File: src/rtl/npc_pkg.sv
// Shared definitions for the NPC pipeline: branch codes, predictor counter states
// and the 2-bit saturating counter step.
package npc_pkg;

    localparam logic [2:0] BR_NONE = 3'b000;
    localparam logic [2:0] BR_JAL  = 3'b001;
    localparam logic [2:0] BR_JALR = 3'b010;
    localparam logic [2:0] BR_BEQ  = 3'b100;
    localparam logic [2:0] BR_BNE  = 3'b101;
    localparam logic [2:0] BR_BLT  = 3'b110;
    localparam logic [2:0] BR_BGE  = 3'b111;

    localparam logic [1:0] SNT = 2'b00;
    localparam logic [1:0] WNT = 2'b01;
    localparam logic [1:0] WT  = 2'b10;
    localparam logic [1:0] ST  = 2'b11;

    function automatic logic [1:0] ctr_next(input logic [1:0] ctr, input logic taken);
        if (taken)
            return (ctr == ST) ? ST : ctr + 2'd1;
        else
            return (ctr == SNT) ? SNT : ctr - 2'd1;
    endfunction

endpackage

File: src/rtl/bht_counter_array.sv
// Branch history table: array of 2-bit saturating counters with an asynchronous
// read port and one saturating update port.
module bht_counter_array
    import npc_pkg::*;
#(
    parameter int         ENTRIES = 64,
    parameter logic [1:0] INIT    = WNT,
    localparam int        IW      = $clog2(ENTRIES)
) (
    input  logic          clk,
    input  logic          rst,
    input  logic [IW-1:0] rd_idx,
    output logic [1:0]    rd_ctr,
    input  logic          wr_en,
    input  logic [IW-1:0] wr_idx,
    input  logic          wr_taken
);

    logic [1:0] ctr [ENTRIES];

    // Read-before-write falls out naturally: the read sees the stored value until the edge.
    assign rd_ctr = ctr[rd_idx];

    // NOTE: the table is a flop array, so every entry can be reset; the predictor
    // must start from a known bias rather than whatever power-up leaves behind.
    // NOTE: sequential state uses <= so all flops sample pre-edge values together.
    always_ff @(posedge clk or posedge rst) begin
        if (rst) begin
            for (int i = 0; i < ENTRIES; i++)
                ctr[i] <= INIT;
        end else if (wr_en) begin
            ctr[wr_idx] <= ctr_next(ctr[wr_idx], wr_taken);
        end
    end

endmodule

File: src/rtl/branch_predict_unit.sv
// Branch resolution for the pipelined NPC core: condition decode, BHT prediction,
// registered redirect/mispredict pulses and saturating statistics.
module branch_predict_unit
    import npc_pkg::*;
#(
    parameter int         XLEN        = 32,
    parameter int         BHT_ENTRIES = 64,
    parameter logic [1:0] BHT_INIT    = 2'b01,
    parameter int         CNT_W       = 32
) (
    input  logic             clk,
    input  logic             rst,
    input  logic [XLEN-1:0]  pred_pc_i,
    output logic             pred_taken_o,
    input  logic             res_valid_i,
    input  logic [XLEN-1:0]  res_pc_i,
    input  logic [2:0]       res_branch_i,
    input  logic             res_zero_i,
    input  logic             res_less_i,
    input  logic             res_pred_taken_i,
    input  logic             flush_i,
    input  logic             stats_clr_i,
    output logic             pca_src_o,
    output logic             pcb_src_o,
    output logic             redirect_o,
    output logic             redirect_pca_o,
    output logic             redirect_pcb_o,
    output logic             mispredict_o,
    output logic [CNT_W-1:0] br_cnt_o,
    output logic [CNT_W-1:0] mis_cnt_o
);

    localparam int IW = $clog2(BHT_ENTRIES);

    logic       taken;
    logic       cond;
    logic       v;
    logic       mis_n;
    logic       redirect_n;
    logic [1:0] rd_ctr;

    // Only the word-aligned index bits of either PC reach the table.
    logic unused_pc_bits;
    assign unused_pc_bits = ^{pred_pc_i[XLEN-1:IW+2], pred_pc_i[1:0],
                              res_pc_i[XLEN-1:IW+2], res_pc_i[1:0]};

    bht_counter_array #(
        .ENTRIES (BHT_ENTRIES),
        .INIT    (BHT_INIT)
    ) u_bht (
        .clk      (clk),
        .rst      (rst),
        .rd_idx   (pred_pc_i[IW+1:2]),
        .rd_ctr   (rd_ctr),
        .wr_en    (v && cond),
        .wr_idx   (res_pc_i[IW+1:2]),
        .wr_taken (taken)
    );

    assign pred_taken_o = rd_ctr[1];

    // NOTE: every signal driven here gets a default first, so no path can infer a latch.
    always_comb begin
        taken = 1'b0;
        unique case (res_branch_i)
            BR_JAL,
            BR_JALR: taken = 1'b1;
            BR_BEQ:  taken = res_zero_i;
            BR_BNE:  taken = !res_zero_i;
            BR_BLT:  taken = res_less_i;
            BR_BGE:  taken = !res_less_i;
            default: taken = 1'b0;
        endcase
    end

    assign cond      = res_branch_i[2];
    assign pcb_src_o = res_valid_i && taken;
    assign pca_src_o = res_valid_i && (res_branch_i == BR_JALR);

    assign v          = res_valid_i && !flush_i;
    assign mis_n      = v && cond && (taken != res_pred_taken_i);
    assign redirect_n = v && ((res_branch_i == BR_JAL) || (res_branch_i == BR_JALR) || mis_n);

    // A not-taken redirect has pcb_src_o=0 and pca_src_o=0, i.e. restart at PC+4.
    always_ff @(posedge clk or posedge rst) begin
        if (rst) begin
            redirect_o     <= 1'b0;
            redirect_pca_o <= 1'b0;
            redirect_pcb_o <= 1'b0;
            mispredict_o   <= 1'b0;
        end else begin
            redirect_o     <= redirect_n;
            redirect_pca_o <= redirect_n && pca_src_o;
            redirect_pcb_o <= redirect_n && pcb_src_o;
            mispredict_o   <= mis_n;
        end
    end

    always_ff @(posedge clk or posedge rst) begin
        if (rst) begin
            br_cnt_o  <= '0;
            mis_cnt_o <= '0;
        end else if (stats_clr_i) begin
            br_cnt_o  <= '0;
            mis_cnt_o <= '0;
        end else begin
            if (v && cond && (br_cnt_o != '1))
                br_cnt_o <= br_cnt_o + CNT_W'(1);
            if (mis_n && (mis_cnt_o != '1))
                mis_cnt_o <= mis_cnt_o + CNT_W'(1);
        end
    end

endmodule

File: config.mk
export PLATFORM = ihp-sg13g2
export DESIGN_NAME = branch_predict_unit
export DESIGN_NICKNAME = d
export VERILOG_FILES = /design/src/rtl/npc_pkg.sv /design/src/rtl/bht_counter_array.sv /design/src/rtl/branch_predict_unit.sv
export SDC_FILE = /design/constraint.sdc
export NUM_CORES = 1
export LEC_CHECK = 0
export BUFFER_PORTS_ARGS = -buffer_cell sg13g2_buf_2
export CORE_MARGIN = 35
export CORE_UTILIZATION = 43
export DETAILED_ROUTE_END_ITERATION = 6
export GPL_TIMING_DRIVEN = 0
export SYNTH_ARGS = -nofsm -noshare
export SYNTH_HDL_FRONTEND = slang
export SYNTH_SLANG_ARGS = --single-unit
File: constraint.sdc
create_clock -name clk -period 6.8 [get_ports clk]
set_input_delay 2.04 -clock clk [delete_from_list [all_inputs] [get_ports clk]]
set_output_delay 2.04 -clock clk [all_outputs]
set_load 0.05 [all_outputs]
# After elaboration in Yosys (flattened, before gate mapping)
# Cells that the tools add are included.
classes:
  magnitude_cmp: 3
  muxes: 18
  n_reduce_logical: 20
  addsub: 4
  bitwise_logic: 2
  eq_ne: 10
op_table:
  columns: ["op", "n"]
  rows:
  - ["bitwise mux 128 bit", 1]
  - ["2-to-1 mux 32 bit", 4]
  - ["adder 32 x 1 -> 32 bit (second input constant)", 2]
  - ["inequality test 32 bit (second input constant)", 2]
  - ["binary-select mux 2 bit (select 6 bit)", 2]
  - ["2-to-1 mux 2 bit", 9]
  - [">= comparator 7 bit (second input constant)", 2]
  - ["inverter 6 -> 7 bit", 2]
  - ["demux 2 bit (select 6 bit)", 1]
  - ["== test 3 bit (second input constant)", 4]
  - ["logical AND 1 bit", 11]
  - ["< comparator 7 x 1 -> 1 bit (second input constant)", 1]
  - ["one-hot mux 1 bit (5 select lines)", 1]
  - ["nonzero test 2 bit", 2]
  - ["== test 3 x 1 -> 1 bit (second input constant)", 1]
  - ["== test 3 x 2 -> 1 bit (second input constant)", 1]
  - ["logical NOT 1 bit", 3]
  - ["adder 2 x 1 -> 2 bit (second input constant)", 1]
  - ["== test 2 bit (second input constant)", 1]
  - ["logical NOT 2 bit", 1]
  - ["logical OR 1 bit", 2]
  - ["OR reduction 2 bit", 1]
  - ["subtractor 2 x 1 -> 2 bit (second input constant)", 1]
  - ["inequality test 1 bit", 1]
word_totals:
  input_bits: 75
  reg_bits: 196

# Logic depth before layout (Yosys ltp)
# Gate-level depths: netlist of the first run.
logic_depth:
  depth_word: 9
  depth_mapped: 14

# By module
# Synthesis of the first run repeated with hierarchy kept, for this count alone.
hier_totals:
  hier_cells: 1649
  hier_area_um2: 25968.9
by_module_without_submodules:
  columns: ["mod", "cells_each", "instances", "seq_area_each_um2", "area_per_inst_um2"]
  rows:
  - ["bht_counter_array", 1193, 1, 6270.6, 18724.0]
  - ["branch_predict_unit", 456, 1, 3331.2, 7244.9]

# Worst setup path after synthesis of the first run
# Ideal clock, no wire load.
synth_timing:
  path_type: "input to output"
  from: "input port pred_pc_i[2]"
  to: "output port pred_taken_o"
  path_slack_ps: 1437
  cell_stages: 5
  required_ps: 4760
  t_arrival_ps: 3323
  cell_sequence: "buf_1 > buf_1 > mux4_1 > mux4_1 > mux4_1"
synth_via:
  elab_chain_len: 4
synth_rtl:
  columns: ["element", "line_no", "rtl"]
  rows:
  - ["start: declaration", "branch_predict_unit.sv:13", "input logic [XLEN-1:0] pred_pc_i,"]
  - ["inverter 6 -> 7 bit (implied by the code)", "bht_counter_array.sv:22", "assign rd_ctr = ctr[rd_idx];"]
  - ["binary-select mux 2 bit (select 6 bit)", "bht_counter_array.sv:22", null]
  - ["2-to-1 mux 2 bit (implied by the code) (2 in series)", "bht_counter_array.sv:22", null]
  - ["end: declaration", "branch_predict_unit.sv:14", "output logic pred_taken_o,"]
# Every way passes these cells. The select of a mux whose other input is x is not followed.

# Final worst setup path of the first run
# Same ends and word-level chain as after synthesis.

==> reports/summary.txt, run 1 <==
STATUS
------------------------------------------------------------------------------------------------------
Status                                                                                    finished with violations
Failing checks                                                                            max-fanout violations

FLOORPLAN
------------------------------------------------------------------------------------------------------
Floorplan die area                                                                          78,300 um2
N_taps                                                                                               0
Core region area                                                                            42,800 um2
Total number of placement rows                                                                      54
Starting utilization of the core area                                                            44.2%
Horizontal die dimension                                                                        280 um
Die H                                                                                           280 um
Number of top-level design ports                                                                   146

POWER
------------------------------------------------------------------------------------------------------
Switching pwr                                                                                   530 uW
Portion of total power attributed to sequential cells                                            55.9%
Power per cell area                                                                         137 nW/um2
Internal power contribution                                                                    2460 uW
Proportion of power drawn by combinational gates                                                  8.3%
Clock Power Share                                                                                35.8%
Max VDD drop                                                                                   2.42 mV
Switching portion of total power                                                                 17.7%
Leakage power total                                                                            1.45 uW

WORST SETUP PATH
------------------------------------------------------------------------------------------------------
CP max FO                                                                                            8
Data arrival at the endpoint of the critical path                                              3.89 ns
Critical path required time                                                                    4.76 ns
Register-to-register path setup slack                                                          4.50 ns
Worst setup path class                                                                          in2out
Critical Path Sink Type                                                                    output port
Startpoint Class                                                                          primary input
Register-to-Register Path Depth                                                                     13

CTS
------------------------------------------------------------------------------------------------------
CTS tree                                                                                         built
Insertion delay of the later-clocked pin in the worst-skew pair                                0.38 ns
Number of buffers inserted for hold repair after clock tree synthesis                                0
Number of buffers on the longest clock path                                                          3
Clock transition at the register clock pins on the worst setup and hold paths after CTS        0.03 ns
Buffer type at the clock tree root                                                        sg13g2_buf_8
Number of CTS-inserted buffers                                                                      49
H-tree depth reported by CTS                                                                         5
Number of clock sinks                                                                              196
Number of gates given a new drive strength after cts                                                 0
Setup Buffers After CTS                                                                              0

ROUTE
------------------------------------------------------------------------------------------------------
Number of vias in the routed layout                                                              8,665
Drt first-iter violations                                                                          530
Total length of routed wires                                                                   44.7 mm
Drt pass-1 iters                                                                                     4
Final ANT Viol Nets                                                                                  0
Wire length per cell                                                                           35.0 um
Total DRC errors in the routed layout                                                                0
Routed via count divided by cell count                                                            6.78

STA
------------------------------------------------------------------------------------------------------
Max-Slew Margin vs Limit                                                                         80.3%
RSZ-0062 raised after global routing                                                                no
Period utilization                                                                               87.2%
Final hold viol count                                                                                0
FMAX                                                                                         0.169 GHz
Time the final worst path needs with I/O delays and setup                                      5.93 ns
Sum of negative setup slack                                                                       0 ns
Worst Slack Setup Final                                                                       0.869 ns
Max-slew violation total from the final report                                                       0
Clock Skews                                                                                  0.0112 ns
Worst Max-Slew Pin Slew                                                                       0.494 ns
Number of max-fanout violations in the final report                                                  1
Setup-violating endpoint count in the final report                                                   0

YOSYS
------------------------------------------------------------------------------------------------------
Synth Register Bits                                                                                196
Mean instance size in the synthesized netlist                                                 17.9 um2
Post-Synthesis Net Count                                                                         1,134
Area of the mapped netlist                                                                  18,900 um2
Primary FF master, synth                                                                  sg13g2_dfrbpq_1
Part of the Yosys area used for sequential elements                                              50.7%
Count of mapped cells out of synthesis                                                           1,059
Synth unique cells                                                                                  35
Syn. warnings                                                                                        1

PLACE
------------------------------------------------------------------------------------------------------
Pre-CTS setup slack                                                                           0.896 ns
Routability Congestion                                                                           0.534
Number of buffers inserted by port buffering                                                        83
Post-DP HPWL                                                                                   34.2 mm

GLOBAL ROUTING
------------------------------------------------------------------------------------------------------
Largest net degree at the start of global routing                                                   17
Vias in the first global route                                                                   8,638
First-pass GRT wire length                                                                     65.7 mm
Final global-route overflow total                                                                    0
Initial antenna violation count                                                                      0
Global-route total usage across every layer                                                      7.49%

LAYOUT
------------------------------------------------------------------------------------------------------
Layout cell share with drive strength beyond 1                                                   14.1%
Antenna diode instance count                                                                         0
Most common cell after layout, fill and taps aside                                        sg13g2_nor2_1
Highest-count cells in the layout ignoring fill and taps                                  sg13g2_nor2_1 (276), sg13g2_dfrbpq_1 (196), sg13g2_a21oi_1 (147)
Layout Area Growth over Synthesis                                                                15.2%
Nets                                                                                             1,351

FLOW RUN
------------------------------------------------------------------------------------------------------
# Max-Cap Violations                                                                                 0

MIN PATH
------------------------------------------------------------------------------------------------------
Worst hold path cell count                                                                           2
Worst hold-check path type                                                                     reg2reg

[Yosys cell counts (3+ instances only)]
library cell | number | area share, %
sg13g2_nor2_1 | 276 | 11
sg13g2_dfrbpq_1 | 196 | 51
sg13g2_a21oi_1 | 147 | 7.0
sg13g2_inv_1 | 40 | 1.1
sg13g2_mux4_1 | 38 | 7.6
sg13g2_buf_1 | 31 | 1.2
sg13g2_xnor2_1 | 31 | 2.4
sg13g2_nand3_1 | 29 | 1.4
sg13g2_xor2_1 | 26 | 2.0
sg13g2_nand2_1 | 25 | 0.96
sg13g2_and2_1 | 21 | 1.0
sg13g2_buf_8 | 21 | 2.6
sg13g2_nand4_1 | 17 | 0.98
sg13g2_mux2_1 | 16 | 1.5
sg13g2_o21ai_1 | 16 | 0.77
sg13g2_and3_1 | 15 | 1.0
sg13g2_nor2b_1 | 15 | 0.72
sg13g2_a22oi_1 | 14 | 0.80
sg13g2_nor3_1 | 13 | 0.62
sg13g2_and4_1 | 10 | 0.77
sg13g2_nand2b_1 | 10 | 0.48
sg13g2_buf_2 | 9 | 0.43
sg13g2_buf_4 | 8 | 0.61
sg13g2_nand3b_1 | 7 | 0.47
sg13g2_a221oi_1 | 6 | 0.46
sg13g2_a21o_1 | 5 | 0.34
sg13g2_nor2_2 | 4 | 0.23
sg13g2_or3_1 | 3 | 0.20
[area by class of cell]
cell class	instances	area, um2
Timing Repair Buffer	166	1360
Sequential cell	196	9600
Clock inverter	4	21.8
Inverter	40	218
Multi-Input combinational cell	753	8160
Buffer	70	963
Clock buffer	49	1500
Fill cell	2350	21000
[stage by stage]
step                hold slack, ns  cells  cell area (um2)  total power [uW]  util [%]
floorplan                    0.279   1059            18900              1860         -
detailed placement           0.293   1225            20300              1930      47.4
finish                       0.303   1278            21800              2990      51.0
CTS                          0.303   1278            21800              2990      51.0
global route                 0.317   1278            21800              3060      51.0
global placement             0.291   1142            19700              1930      46.0
[metal layers]
metal   vias up  GRT usage [%]  wire (um)
Metal5        -              0         38
Metal4        6          0.516       2190
Metal3      269           12.8      21100
Metal2     4122           17.2      21300
Metal1     4268              -          -
[sequential cells by signal, indices dropped and copies added, names as in the netlist]
| signal | cells |
|---|---|
| u_bht.ctr | 128 |
| br_cnt_o | 32 |
| mis_cnt_o | 32 |
| mispredict_o | 1 |
| redirect_o | 1 |
| redirect_pca_o | 1 |
| redirect_pcb_o | 1 |
[cell families (layout without fill, tap and decap cells)]
group                  count (synthesis)  count (layout)  share of synthesized area, %
flip-flops                           196             196                          50.7
XOR/XNOR                              57              57                          4.37
AND/OR/NAND/NOR                      453             453                          20.0
multiplexers                          54              54                          9.18
AO/OA/AOI/OAI                        189             189                          9.48
buffers and inverters                110             329                          6.24
[power by group through the flow]
stage / registers, uW / logic, uW / clock network, uW
2_1_floorplan: 1690 / 168 / 0
3_3_place_gp: 1710 / 223 / 0
3_5_place_dp: 1690 / 244 / 0
4_1_cts: 1670 / 246 / 1070
5_1_grt: 1680 / 266 / 1120
6_report: 1670 / 248 / 1070
[critical path: stages]
cell	delay, ns
sg13g2_buf_1	0.19
sg13g2_buf_1	0.26
sg13g2_buf_1	0.42
sg13g2_mux4_1	0.39
sg13g2_mux4_1	0.23
sg13g2_mux4_1	0.21
sg13g2_buf_2	0.14
[path summary, 6_finish.rpt]
path | startpoint | endpoint
max reg2reg | u_bht.ctr[52]$_DFFE_PP1P_ | u_bht.ctr[74]$_DFFE_PP1P_
max in group asynchronous | rst | u_bht.ctr[108]$_DFFE_PP1P_
min reg2reg | u_bht.ctr[48]$_DFFE_PP1P_ | u_bht.ctr[48]$_DFFE_PP1P_
min | u_bht.ctr[48]$_DFFE_PP1P_ | u_bht.ctr[48]$_DFFE_PP1P_
max | pred_pc_i[2] | pred_taken_o
min in group asynchronous | rst | u_bht.ctr[16]$_DFFE_PP1P_
Power figures use the tool's default switching activity.
==> inputs of run 2 (changes only) <==
--- a/config.mk
+++ b/config.mk
@@ -10,6 +10,7 @@
 export CORE_UTILIZATION = 43
 export DETAILED_ROUTE_END_ITERATION = 6
 export GPL_TIMING_DRIVEN = 0
+export PLACE_DENSITY = 0.72
 export SYNTH_ARGS = -nofsm -noshare
 export SYNTH_HDL_FRONTEND = slang
 export SYNTH_SLANG_ARGS = --single-unit
==> run 2 against run 1 <==
Against the previous run:
- the flow still finishes with violations (max-fanout violations)
- critical endpoint unchanged
- design area about the same
- via count increased by 0.39%
- first-iteration DRC count decreased by 11%
- sequential power about the same
- largest power group unchanged
- clock power about the same
- flip-flop and latch count unchanged
- largest cell class unchanged
- die area unchanged
- non-clock buffer count decreased by 1
- total power decreased by 0.29%
- utilization about the same
==> reports/summary.txt, run 2 (synthesis gave the netlist of run 1 again) <==
STATUS
------------------------------------------------------------------------------------------------------
Status                                                                                    finished with violations
Failing checks                                                                            max-fanout violations

POWER
------------------------------------------------------------------------------------------------------
Power per cell area                                                                         137 nW/um2   -0.25%
Proportion of power drawn by combinational gates                                                  8.3%   about the same
Portion of total power attributed to sequential cells                                            56.1%   +0.2 points
Clock Power Share                                                                                35.6%   -0.2 points
Internal power contribution                                                                    2460 uW   about the same
Switching portion of total power                                                                 17.5%   -0.22 points
Switching pwr                                                                                   522 uW   -1.5%
Max VDD drop                                                                                   1.58 mV   -35%
Leakage power total                                                                            1.45 uW   -0.25%

WORST SETUP PATH
------------------------------------------------------------------------------------------------------
CP max FO                                                                                            8   unchanged
Worst setup path class                                                                          in2out
Data arrival at the endpoint of the critical path                                              3.78 ns   -0.11 ns
Startpoint Class                                                                          primary input
Worst reg2reg path startpoint                                                             u_bht.ctr[56]$_DFFE_PP1P_
Critical path required time                                                                    4.76 ns   about the same
Launch point of the critical path                                                         pred_pc_i[2]
Critical Path Sink Type                                                                    output port

LAYOUT
------------------------------------------------------------------------------------------------------
Highest-count cells in the layout ignoring fill and taps                                  sg13g2_nor2_1 (276), sg13g2_dfrbpq_1 (196), sg13g2_a21oi_1 (147)
Most common cell after layout, fill and taps aside                                        sg13g2_nor2_1
Antenna diode instance count                                                                         0   unchanged
Nets                                                                                             1,350   -0.074%
Post-route design area                                                                      21,800 um2   about the same
Layout Area Growth over Synthesis                                                                15.2%   about the same
Layout cell share with drive strength beyond 1                                                   14.1%   about the same
Flip-flop count of the largest register after layout                                               128   unchanged
Largest regs                                                                              u_bht.ctr (128), br_cnt_o (32), mis_cnt_o (32)
Register with the most flip-flops                                                            u_bht.ctr

ROUTE
------------------------------------------------------------------------------------------------------
Routed via count divided by cell count                                                            6.81   +0.47%
Metal4 wirelength from detailed routing                                                        1.83 mm   -16%
Drt first-iter violations                                                                          472   -11%
Number of vias in the routed layout                                                              8,699   +0.39%
Metal3 WL post-DR                                                                              19.9 mm   -5.6%
Total length of routed wires                                                                   43.9 mm   -1.6%
Total DRC errors in the routed layout                                                                0   unchanged
Final ANT Viol Nets                                                                                  0   unchanged
Routed Metal2 length                                                                           22.0 mm   +3.2%
Wire length per cell                                                                           34.4 um   -1.6%
Drt pass-1 iters                                                                                     5   +1

FLOORPLAN
------------------------------------------------------------------------------------------------------
Number of top-level design ports                                                                   146   unchanged
Starting utilization of the core area                                                            44.2%   unchanged
N_taps                                                                                               0   unchanged
Total number of placement rows                                                                      54   unchanged
Floorplan die area                                                                          78,300 um2   unchanged
Horizontal die dimension                                                                        280 um   unchanged
Die H                                                                                           280 um   unchanged
Core region area                                                                            42,800 um2   unchanged

STA
------------------------------------------------------------------------------------------------------
Max-slew violation total from the final report                                                       0   unchanged
Number of max-fanout violations in the final report                                                  1   unchanged
RSZ-0062 raised after global routing                                                                no
Time the final worst path needs with I/O delays and setup                                      5.82 ns   -0.114 ns
Max-Slew Margin vs Limit                                                                         80.9%   +0.59 points
Period utilization                                                                               85.6%   -1.7 points
Setup-violating endpoint count in the final report                                                   0   unchanged
FMAX                                                                                         0.172 GHz   +2.0%
Worst Max-Slew Pin Slew                                                                       0.479 ns   -0.0149 ns
Final hold viol count                                                                                0   unchanged
Clock Skews                                                                                  0.0117 ns   +0.000507 ns
WHS                                                                                           0.304 ns   +0.000466 ns

PLACE
------------------------------------------------------------------------------------------------------
Number of buffers inserted by port buffering                                                        83   unchanged
Routability Congestion                                                                           0.526   -1.6%
Placed Instance Area                                                                        20,300 um2   about the same
Post-DP HPWL                                                                                   33.6 mm   -1.8%

GLOBAL ROUTING
------------------------------------------------------------------------------------------------------
Vias in the first global route                                                                   8,723   +0.98%
Global-route total usage across every layer                                                      7.36%   -0.14 points
Final global-route overflow total                                                                    0   unchanged
First-pass GRT wire length                                                                     65.6 mm   about the same
Initial antenna violation count                                                                      0   unchanged
Largest net degree at the start of global routing                                                   17   unchanged

CTS
------------------------------------------------------------------------------------------------------
Setup Buffers After CTS                                                                              0   unchanged
Number of CTS-inserted buffers                                                                      49   unchanged
Insertion delay of the later-clocked pin in the worst-skew pair                                0.37 ns   about the same
Number of clock sinks                                                                              196   unchanged
CTS tree                                                                                         built
Number of buffers inserted for hold repair after clock tree synthesis                                0   unchanged
Clock transition at the register clock pins on the worst setup and hold paths after CTS        0.03 ns   about the same
Number of gates given a new drive strength after cts                                                 0   unchanged
Number of buffers on the longest clock path                                                          3   unchanged
Buffer type at the clock tree root                                                        sg13g2_buf_8
H-tree depth reported by CTS                                                                         5   unchanged

FLOW RUN
------------------------------------------------------------------------------------------------------
# Max-Cap Violations                                                                                 0   unchanged

MIN PATH
------------------------------------------------------------------------------------------------------
Worst Min Path Start                                                                      u_bht.ctr[66]$_DFFE_PP1P_
Worst hold-check path type                                                                     reg2reg

-- run 2: metrics by stage --
stage	utilization, %	total power (uW)	TNS [ns]	std cells	setup slack, ns
3_5_place_dp	47.4	1930	0	1224	1.00
2_1_floorplan	-	1860	0	1059	1.23
3_3_place_gp	46.0	1930	-19.53	1142	-0.150
6_report	50.9	2980	0	1277	0.983
4_1_cts	50.9	2990	0	1277	1.00
5_1_grt	50.9	3060	0	1277	0.930
-- run 2: area by class of cell --
cell class                      instances  area (um2)
Timing Repair Buffer                  165        1350
Sequential cell                       196        9600
Clock inverter                          4        21.8
Multi-Input combinational cell        753        8160
Clock buffer                           49        1500
Buffer                                 70         963
Inverter                               40         218
Fill cell                            2362       21000
-- run 2: path summary, 6_finish.rpt --
kind / to / slack [ns] / cells after the start
worst max-delay path: pred_taken_o / 0.98 / 7
worst min-delay path: u_bht.ctr[66]$_DFFE_PP1P_ / 0.30 / 2
worst max register to register: u_bht.ctr[24]$_DFFE_PP1P_ / 4.51 / 13
worst min register to register: u_bht.ctr[66]$_DFFE_PP1P_ / 0.30 / 2
max in group asynchronous: u_bht.ctr[38]$_DFFE_PP1P_ / 3.82 / 7
min in group asynchronous: mis_cnt_o[19]$_DFFE_PP0P_ / 2.24 / 4
-- run 2: power groups by stage --
stage	clock (uW)	sequential, uW	combinational (uW)
finish	1060	1670	248
global route	1120	1680	266
CTS	1070	1670	245
detailed placement	0	1690	243
global placement	0	1710	219
floorplan	0	1690	168
-- run 2: metal layers --
metal | part of all wire, % | track usage, %
Metal5 | 0.40 | 0
Metal4 | 4.2 | 0.198
Metal3 | 45 | 12.3
Metal2 | 50 | 17.5
-- run 2: worst max-delay path, stage by stage --
cell           delay [ns]
sg13g2_buf_1         0.19
sg13g2_buf_1         0.22
sg13g2_buf_1         0.38
sg13g2_mux4_1        0.38
sg13g2_mux4_1        0.23
sg13g2_mux4_1        0.20
sg13g2_buf_2         0.14
==> inputs of run 3 (changes only) <==
--- a/config.mk
+++ b/config.mk
@@ -10,7 +10,9 @@
 export CORE_UTILIZATION = 43
 export DETAILED_ROUTE_END_ITERATION = 6
 export GPL_TIMING_DRIVEN = 0
-export PLACE_DENSITY = 0.72
+export PLACE_DENSITY = 0.7
+export SLEW_MARGIN = 10
 export SYNTH_ARGS = -nofsm -noshare
 export SYNTH_HDL_FRONTEND = slang
+export SYNTH_HIERARCHICAL = 1
 export SYNTH_SLANG_ARGS = --single-unit
==> run 3 against run 2 <==
Against the previous run:
- the run still ends with max-fanout violations unresolved
- clock power is essentially flat
- count of clock-buffer cells in the layout is the same
- largest power group unchanged
- register-to-register slack is essentially flat
- maximum frequency grew 2.7%
- die area grew 24%
- largest cell class is now multi-input combinational cells
==> reports/summary.txt, run 3 <==
STATUS
------------------------------------------------------------------------------------------------------
Failing checks                                                                            max-fanout violations
Status                                                                                    finished with violations

STA
------------------------------------------------------------------------------------------------------
RSZ-0062 raised after global routing                                                                no
Worst Slack Setup Final                                                                        1.14 ns   +0.155 ns
Max-Slew Margin vs Limit                                                                         79.6%   -1.3 points
Number of max-fanout violations in the final report                                                  1   unchanged
Setup-violating endpoint count in the final report                                                   0   unchanged
Sum of negative setup slack                                                                       0 ns   unchanged
Final hold viol count                                                                                0   unchanged
Worst Max-Slew Pin Slew                                                                       0.511 ns   +0.0320 ns
FMAX                                                                                         0.177 GHz   +2.7%
Max-slew violation total from the final report                                                       0   unchanged
Period utilization                                                                               83.3%   -2.3 points
Clock Skews                                                                                  0.0112 ns   -0.000528 ns
Time the final worst path needs with I/O delays and setup                                      5.66 ns   -0.155 ns

ROUTE
------------------------------------------------------------------------------------------------------
Wire length per cell                                                                           39.3 um   +14%
Total DRC errors in the routed layout                                                                0   unchanged
Metal4 wirelength from detailed routing                                                        7.98 mm   +340%
Drt pass-1 iters                                                                                     5   unchanged
Routed Metal2 length                                                                           32.2 mm   +46%
Drt first-iter violations                                                                        1,448   +210%
Metal3 WL post-DR                                                                              35.0 mm   +76%
Routed via count divided by cell count                                                            7.72   +13%
Total length of routed wires                                                                   75.9 mm   +73%
Number of vias in the routed layout                                                             14,903   +71%
Final ANT Viol Nets                                                                                  0   unchanged

WORST SETUP PATH
------------------------------------------------------------------------------------------------------
Critical R2R Capture                                                                      u_bht/ctr[97]$_DFFE_PP0P_
Worst reg2reg path startpoint                                                             u_bht/ctr[72]$_DFFE_PP1P_
Bufs and invs on worst path                                                                          5   +1
Critical path required time                                                                    4.76 ns   about the same
Crit-path max cell delay                                                                       0.34 ns   -0.04 ns
Data arrival at the endpoint of the critical path                                              3.62 ns   -0.16 ns
Startpoint Class                                                                          primary input
Cell-by-cell trace of the critical path                                                   buf_1, buf_2, buf_2, buf_1, mux4_1, mux4_1, mux4_1, buf_2
CP max stage cell                                                                         sg13g2_buf_1
Capture point of the worst path                                                           pred_taken_o
Kind of cell with the highest combined delay on the critical path                         multiplexers
Launch point of the critical path                                                         pred_pc_i[2]
Register-to-register path setup slack                                                          4.52 ns   about the same
Worst setup path class                                                                          in2out
Crit path depth                                                                                      8   +1
CP max FO                                                                                            8   unchanged
Critical Path Sink Type                                                                    output port
Register-to-Register Path Depth                                                                     12   -1

FLOORPLAN
------------------------------------------------------------------------------------------------------
N_taps                                                                                               0   unchanged
Floorplan die area                                                                          97,300 um2   +24%
Starting utilization of the core area                                                            43.8%   -0.48 points
Die H                                                                                           312 um   +11%
Number of top-level design ports                                                                   146   unchanged
Total number of placement rows                                                                      63   +17%
Horizontal die dimension                                                                        312 um   +11%
Core region area                                                                            57,500 um2   +34%

CTS
------------------------------------------------------------------------------------------------------
Number of CTS-inserted buffers                                                                      49   unchanged
CTS tree                                                                                         built
Setup Buffers After CTS                                                                              0   unchanged
Buffer type at the clock tree root                                                        sg13g2_buf_8
Clock transition at the register clock pins on the worst setup and hold paths after CTS        0.03 ns   about the same
Number of clock sinks                                                                              196   unchanged
Number of buffers inserted for hold repair after clock tree synthesis                                0   unchanged
Number of gates given a new drive strength after cts                                                 0   unchanged
Insertion delay of the later-clocked pin in the worst-skew pair                                0.39 ns   +0.02 ns
Number of buffers on the longest clock path                                                          3   unchanged
H-tree depth reported by CTS                                                                         5   unchanged

GLOBAL ROUTING
------------------------------------------------------------------------------------------------------
Final global-route overflow total                                                                    0   unchanged
First-pass GRT wire length                                                                      111 mm   +69%
Largest net degree at the start of global routing                                                   17   unchanged
Global-route total usage across every layer                                                      9.92%   +2.6 points
Vias in the first global route                                                                  14,281   +64%
Initial antenna violation count                                                                      0   unchanged

YOSYS
------------------------------------------------------------------------------------------------------
Count of mapped cells out of synthesis                                                           1,626   +54%
Syn. warnings                                                                                        4   +3
Mean instance size in the synthesized netlist                                                 15.5 um2   -13%
Area of the mapped netlist                                                                  25,200 um2   +33%
Post-Synthesis Net Count                                                                         1,701   +50%

LAYOUT
------------------------------------------------------------------------------------------------------
Largest regs                                                                              u_bht/ctr (128), br_cnt_o (32), mis_cnt_o (32)
Layout Area Growth over Synthesis                                                                13.9%
Most common cell after layout, fill and taps aside                                        sg13g2_buf_1
Register with the most flip-flops                                                            u_bht/ctr
Nets                                                                                             2,004   +48%
Highest-count cells in the layout ignoring fill and taps                                  sg13g2_buf_1 (223), sg13g2_dfrbpq_1 (196), sg13g2_nor2_1 (146)
Layout cell share with drive strength beyond 1                                                   13.9%   -0.16 points
Post-route design area                                                                      28,700 um2   +31%
Flip-flop count of the largest register after layout                                               128   unchanged
Antenna diode instance count                                                                         0   unchanged
Utilization after layout                                                                         49.9%   -1.1 points

POWER
------------------------------------------------------------------------------------------------------
Leakage power total                                                                            1.97 uW   +36%
Max VDD drop                                                                                   4.05 mV   +160%
Power per cell area                                                                         111 nW/um2   -19%

FLOW RUN
------------------------------------------------------------------------------------------------------
# Max-Cap Violations                                                                                 0   unchanged

PLACE
------------------------------------------------------------------------------------------------------
Post-DP HPWL                                                                                   58.8 mm   +75%
Placed Instance Area                                                                        27,100 um2   +34%
Routability Congestion                                                                           0.553   +5.3%
Pre-CTS setup slack                                                                            1.19 ns   +0.190 ns
Number of buffers inserted by port buffering                                                        84   +1.2%

MIN PATH
------------------------------------------------------------------------------------------------------
Worst hold-check path type                                                                     reg2reg

-- run 3: power by group --
| group | switching, uW | internal (uW) |
|---|---|---|
| combinational | 248 | 166 |
| sequential | 38.5 | 1640 |
| clock | 386 | 702 |
-- run 3: area by class of cell --
type | instances | area [um2]
Clock inverter | 4 | 21.8
Buffer | 164 | 2100
Timing Repair Buffer | 252 | 1980
Inverter | 54 | 301
Sequential cell | 196 | 9600
Fill cell | 3292 | 28800
Clock buffer | 49 | 1500
Multi-Input combinational cell | 1212 | 13200
-- run 3: how the worst min path moves through the flow --
| stage | from | to | slack [ns] | cells past startpoint |
|---|---|---|---|---|
| floorplan | u_bht/ctr[3]$_DFFE_PP0P_ | u_bht/ctr[3]$_DFFE_PP0P_ | 0.28 | 2 |
| global placement | br_cnt_o[4]$_DFFE_PP0P_ | br_cnt_o[4]$_DFFE_PP0P_ | 0.30 | 2 |
| detailed placement | br_cnt_o[4]$_DFFE_PP0P_ | br_cnt_o[4]$_DFFE_PP0P_ | 0.30 | 2 |
| CTS | br_cnt_o[4]$_DFFE_PP0P_ | br_cnt_o[4]$_DFFE_PP0P_ | 0.31 | 2 |
| global route | u_bht/ctr[3]$_DFFE_PP0P_ | u_bht/ctr[3]$_DFFE_PP0P_ | 0.33 | 2 |
| finish | br_cnt_o[4]$_DFFE_PP0P_ | br_cnt_o[4]$_DFFE_PP0P_ | 0.31 | 2 |
-- run 3: layer usage --
metal | global-route usage (%) | vias to the layer above | part of all wire (%)
Metal2 | 22.5 | 7044 | 42
Metal3 | 16.4 | 1104 | 46
Metal1 | - | 6684 | -
Metal4 | 1.24 | 71 | 11
Metal5 | 0.171 | - | 0.91
-- run 3: stage by stage --
stage	hold WS, ns	total power (uW)	instances
floorplan	0.277	1940	1626
global placement	0.297	2060	1710
detailed placement	0.299	2090	1878
CTS	0.307	3170	1931
global route	0.327	3260	1931
finish	0.307	3180	1931
-- run 3: worst min-delay path: cells and delay by family (launching register included) --
| family | cells | cell delay [ns] |
|---|---|---|
| simple gates | 1 | 0.04 |
| compound gates | 1 | 0.05 |
| flops | 1 | 0.18 |
